[src/rtl/full_subtractor.sv]
// rtl/full_subtractor.sv - registered ripple-borrow full subtractor; FULL_SUBTRACTOR_STATUS_EN adds zero/borrow_cnt status
module full_subtractor #(
    parameter int WIDTH = 1
) (
    input  logic             clk,
    input  logic             rst,
    input  logic             in_valid,
    input  logic [WIDTH-1:0] a,
    input  logic [WIDTH-1:0] b,
    input  logic             bin,
    output logic             out_valid,
    output logic [WIDTH-1:0] diff,
    output logic             bout
`ifdef FULL_SUBTRACTOR_STATUS_EN
    ,
    output logic             zero,
    output logic [15:0]      borrow_cnt
`endif
);

    logic [WIDTH:0]   borrow;
    logic [WIDTH-1:0] diff_next;

    // Ripple-borrow chain of single-bit full subtractor cells.
    always_comb begin
        borrow    = '0;
        diff_next = '0;
        borrow[0] = bin;
        for (int i = 0; i < WIDTH; i++) begin
            diff_next[i] = a[i] ^ b[i] ^ borrow[i];
            borrow[i+1]  = (~a[i] & b[i]) | (~(a[i] ^ b[i]) & borrow[i]);
        end
    end

    always_ff @(posedge clk) begin
        if (rst) begin
            diff      <= '0;
            bout      <= 1'b0;
            out_valid <= 1'b0;
        end else begin
            out_valid <= in_valid;
            if (in_valid) begin
                diff <= diff_next;
                bout <= borrow[WIDTH];
            end
        end
    end

`ifdef FULL_SUBTRACTOR_STATUS_EN
    always_ff @(posedge clk) begin
        if (rst) begin
            zero       <= 1'b0;
            borrow_cnt <= '0;
        end else if (in_valid) begin
            zero <= (diff_next == '0);
            // Saturate so a long-running count never wraps back to a small value.
            if (borrow[WIDTH] && (borrow_cnt != 16'hFFFF))
                borrow_cnt <= borrow_cnt + 16'd1;
        end
    end
`endif

endmodule

[config.mk]
export PLATFORM = ihp-sg13g2
export DESIGN_NAME = full_subtractor
export DESIGN_NICKNAME = d
export VERILOG_FILES = /design/src/rtl/full_subtractor.sv
export SDC_FILE = /design/constraint.sdc
export NUM_CORES = 1
export LEC_CHECK = 0
export BUFFER_PORTS_ARGS = -buffer_cell sg13g2_buf_2
export CORE_AREA = 22 22 85 88
export DETAILED_ROUTE_END_ITERATION = 7
export DIE_AREA = 0 0 107 110
export PLACE_DENSITY = 0.3
export SETUP_SLACK_MARGIN = 0.3
export SLEW_MARGIN = 20
export SYNTH_ARGS = -nofsm -noshare
export SYNTH_HDL_FRONTEND = slang
export SYNTH_SLANG_ARGS = --single-unit
[constraint.sdc]
create_clock -name clk -period 0.8 [get_ports clk]
set_clock_uncertainty 0.1 [all_clocks]
set_input_delay 0.04 -clock clk [delete_from_list [all_inputs] [get_ports clk]]
set_output_delay 0.04 -clock clk [all_outputs]
set_load 0.05 [all_outputs]
==> flow_metrics.tcl <==
set metrics [dict create \
    ios 9 \
    nets 38 \
    ant_nets 0 \
    setup_tns_ps 0 \
    max_cap_violations 0 \
    slew_violations 0 \
    die_h_um 110 \
    antenna_found_initial 0 \
    clock-sinks 3 \
    status "finished, violations left" \
    clockBufferDepth 2 \
    tightest_slew_ps 89.5 \
    post-route-period-util_pct 69.9 \
    wl_per_cell_um 22.2 \
    cts_setup_buffers 0 \
    gr-total-overflow 0 \
    clock_tree.root_cell "buf_2" \
    worstPathCellList "buf_8" \
    syn_avg_cell_area_um2 16.2 \
    setup_viol 0 \
    clk_latency_ps 130 \
    dr_total_vias 143 \
    post-route-util_pct 11.0 \
    crit_buf_inv 1 \
    hpwl_um 599 \
    hold_path_class "in2reg" \
    ys_seq_area_share_pct 53.3 \
    metal3WireLength_um 352 \
    violations "hold timing" \
    syn_to_final_growth_pct 61.2 \
    crit_type "reg2out" \
    grt_pass1_vias 161 \
    syn_area_um2 276 \
    firstDrtPassIters 2 \
    drc 0 \
    slowest_stage "dfrbpq_2" \
    synth_area_leaders "dfrbpq_1, a21oi_1, nand3_1, or4_1, xnor2_1" \
    diodes 0 \
    post-route-min-period_ps 559 \
    power_density_nw_per_um2 930 \
    cp_data_arrival_time_ps 420 \
    syn_inst 17 \
    core_area_um2 4040 \
    path_delay_family "flip-flops" \
    die_w_um 107 \
    dp_cells 27 \
    n_tap_cell 0 \
    fillers 325 \
    crit_path_max_fanout 2 \
    gp_congestion 0.481 \
    cpPeakStageDelay_ps 190 \
    rsz0062_at_grt "yes" \
    grt_pass1_wl_mm 1.02 \
    worstPathRequired_ps 660 \
    grt_start_max_net_pins 5 \
    holdWs_ps -68.7 \
    synth-seq-cells 3 \
    drt-initial-drc-count 14 \
    port-buffer-count 8 \
    wl_metal2_um 331 \
    slew_headroom_pct 96.4 \
    cts_buffers 3 \
    routed_wl_um 688 \
    start_util_pct 6.83 \
    worstSetupStartpointType "flop" \
    final_layout_size_suffix_gt1_share_pct 45.2 \
    drv_fanout 0 \
    hold_viol 2 \
    timing.fmax_ghz 1.79 \
    yosys.area.top_type "dfrbpq_1" \
    stdcell_count 31 \
    p_leak_nw 223 \
    total_power_mw 0.413 \
    yosys.area.top_type_share_pct 53.3 \
    routed_via_density 4.61 \
    tritoncts "built" \
    ir_drop_uv 1900 \
    routed.top_layer "Metal4" \
    cts.htree.levels 1 \
    yosysWarningCount 1 \
    rows 17 \
    wl_metal4_um 5 \
    synth.distinct_cells 12 \
    end_kind "output port" \
    die_area_um2 11800 \
    clk_pin_slew_ps 30 \
    grt_usage_pct 1.05 \
]
[metal layers]
layer	track usage (%)	vias up
Metal4	0	0
Metal2	2.21	56
Metal5	0	-
Metal3	2.01	2
Metal1	-	85
[what timing repair did]
item / 4_1_cts / 5_1_grt
gates resized for setup: 6 / 1
setup endpoints to repair: 5 / 5
pin swaps: 0 / 1
hold endpoints to repair: 2 / 2
[state kept, by name, summed over array words and instances (netlist names)]
name / flops
diff: 1
out_valid: 1
bout: 1
[synth_stat cells]
library cell and instances:
or4_1 1, nand2b_1 1, xnor2_1 1, o21ai_1 1
a21oi_1 2, nand4_1 1, nand3_1 2, nor2_1 1
tiehi 1, inv_1 2, nor2b_1 1, dfrbpq_1 3
[kinds of logic after synthesis]
family | count (synthesis) | synth area share [%]
xor gates and xnor gates | 1 | 5.26
and+or+nand+nor | 7 | 25.0
AOI/OAI and AO/OA | 3 | 9.87
other | 1 | 2.63
buffers and inverters | 2 | 3.95
DFF | 3 | 53.3
[report_power, final]
part	total (mW)	internal [mW]	switching, mW
logic	0.0664	0.0327	0.0337
registers	0.223	0.218	0.00492
clock network	0.124	0.0767	0.0470
[final cells by class]
type	instances	area [um2]	area share, %
clock buffers	3	27.2	6.12
clock inverters	1	5.44	1.22
inverters	2	10.9	2.45
multi-input cells	11	111	24.9
flip-flops and latches	3	152	34.3
tie cells	3	21.8	4.90
repair buffers	8	116	26.1
[layout by cell type (no fill, tap or decap), drive strengths merged]
cell type	netlist	routed
a21oi	2	2
buf	0	11
dfrbpq	3	3
inv	2	3
nand2b	1	1
nand3	2	2
nand4	1	1
nor2	1	1
nor2b	1	1
o21ai	1	1
or4	1	1
tiehi	1	3
xnor2	1	1
[final timing paths]
kind / startpoint / end / slack (ps) / cells past startpoint
max: diff$_SDFFE_PP0P_ / diff / 240 / 1
min: rst / out_valid$_SDFF_PP0_ / -70 / 2
max reg2reg: bout$_SDFFE_PP0P_ / bout$_SDFFE_PP0P_ / 260 / 2
min reg2reg: diff$_SDFFE_PP0P_ / diff$_SDFFE_PP0P_ / 220 / 2
[metrics by stage]
| stage | setup WS (ps) | area, um2 |
|---|---|---|
| 6_report | 241 | 445 |
| 5_1_grt | 215 | 445 |
| 4_1_cts | 235 | 443 |
| 3_5_place_dp | 158 | 367 |
| 3_3_place_gp | 162 | 367 |
| 2_1_floorplan | 208 | 294 |
(Power assumes the default switching activity.)
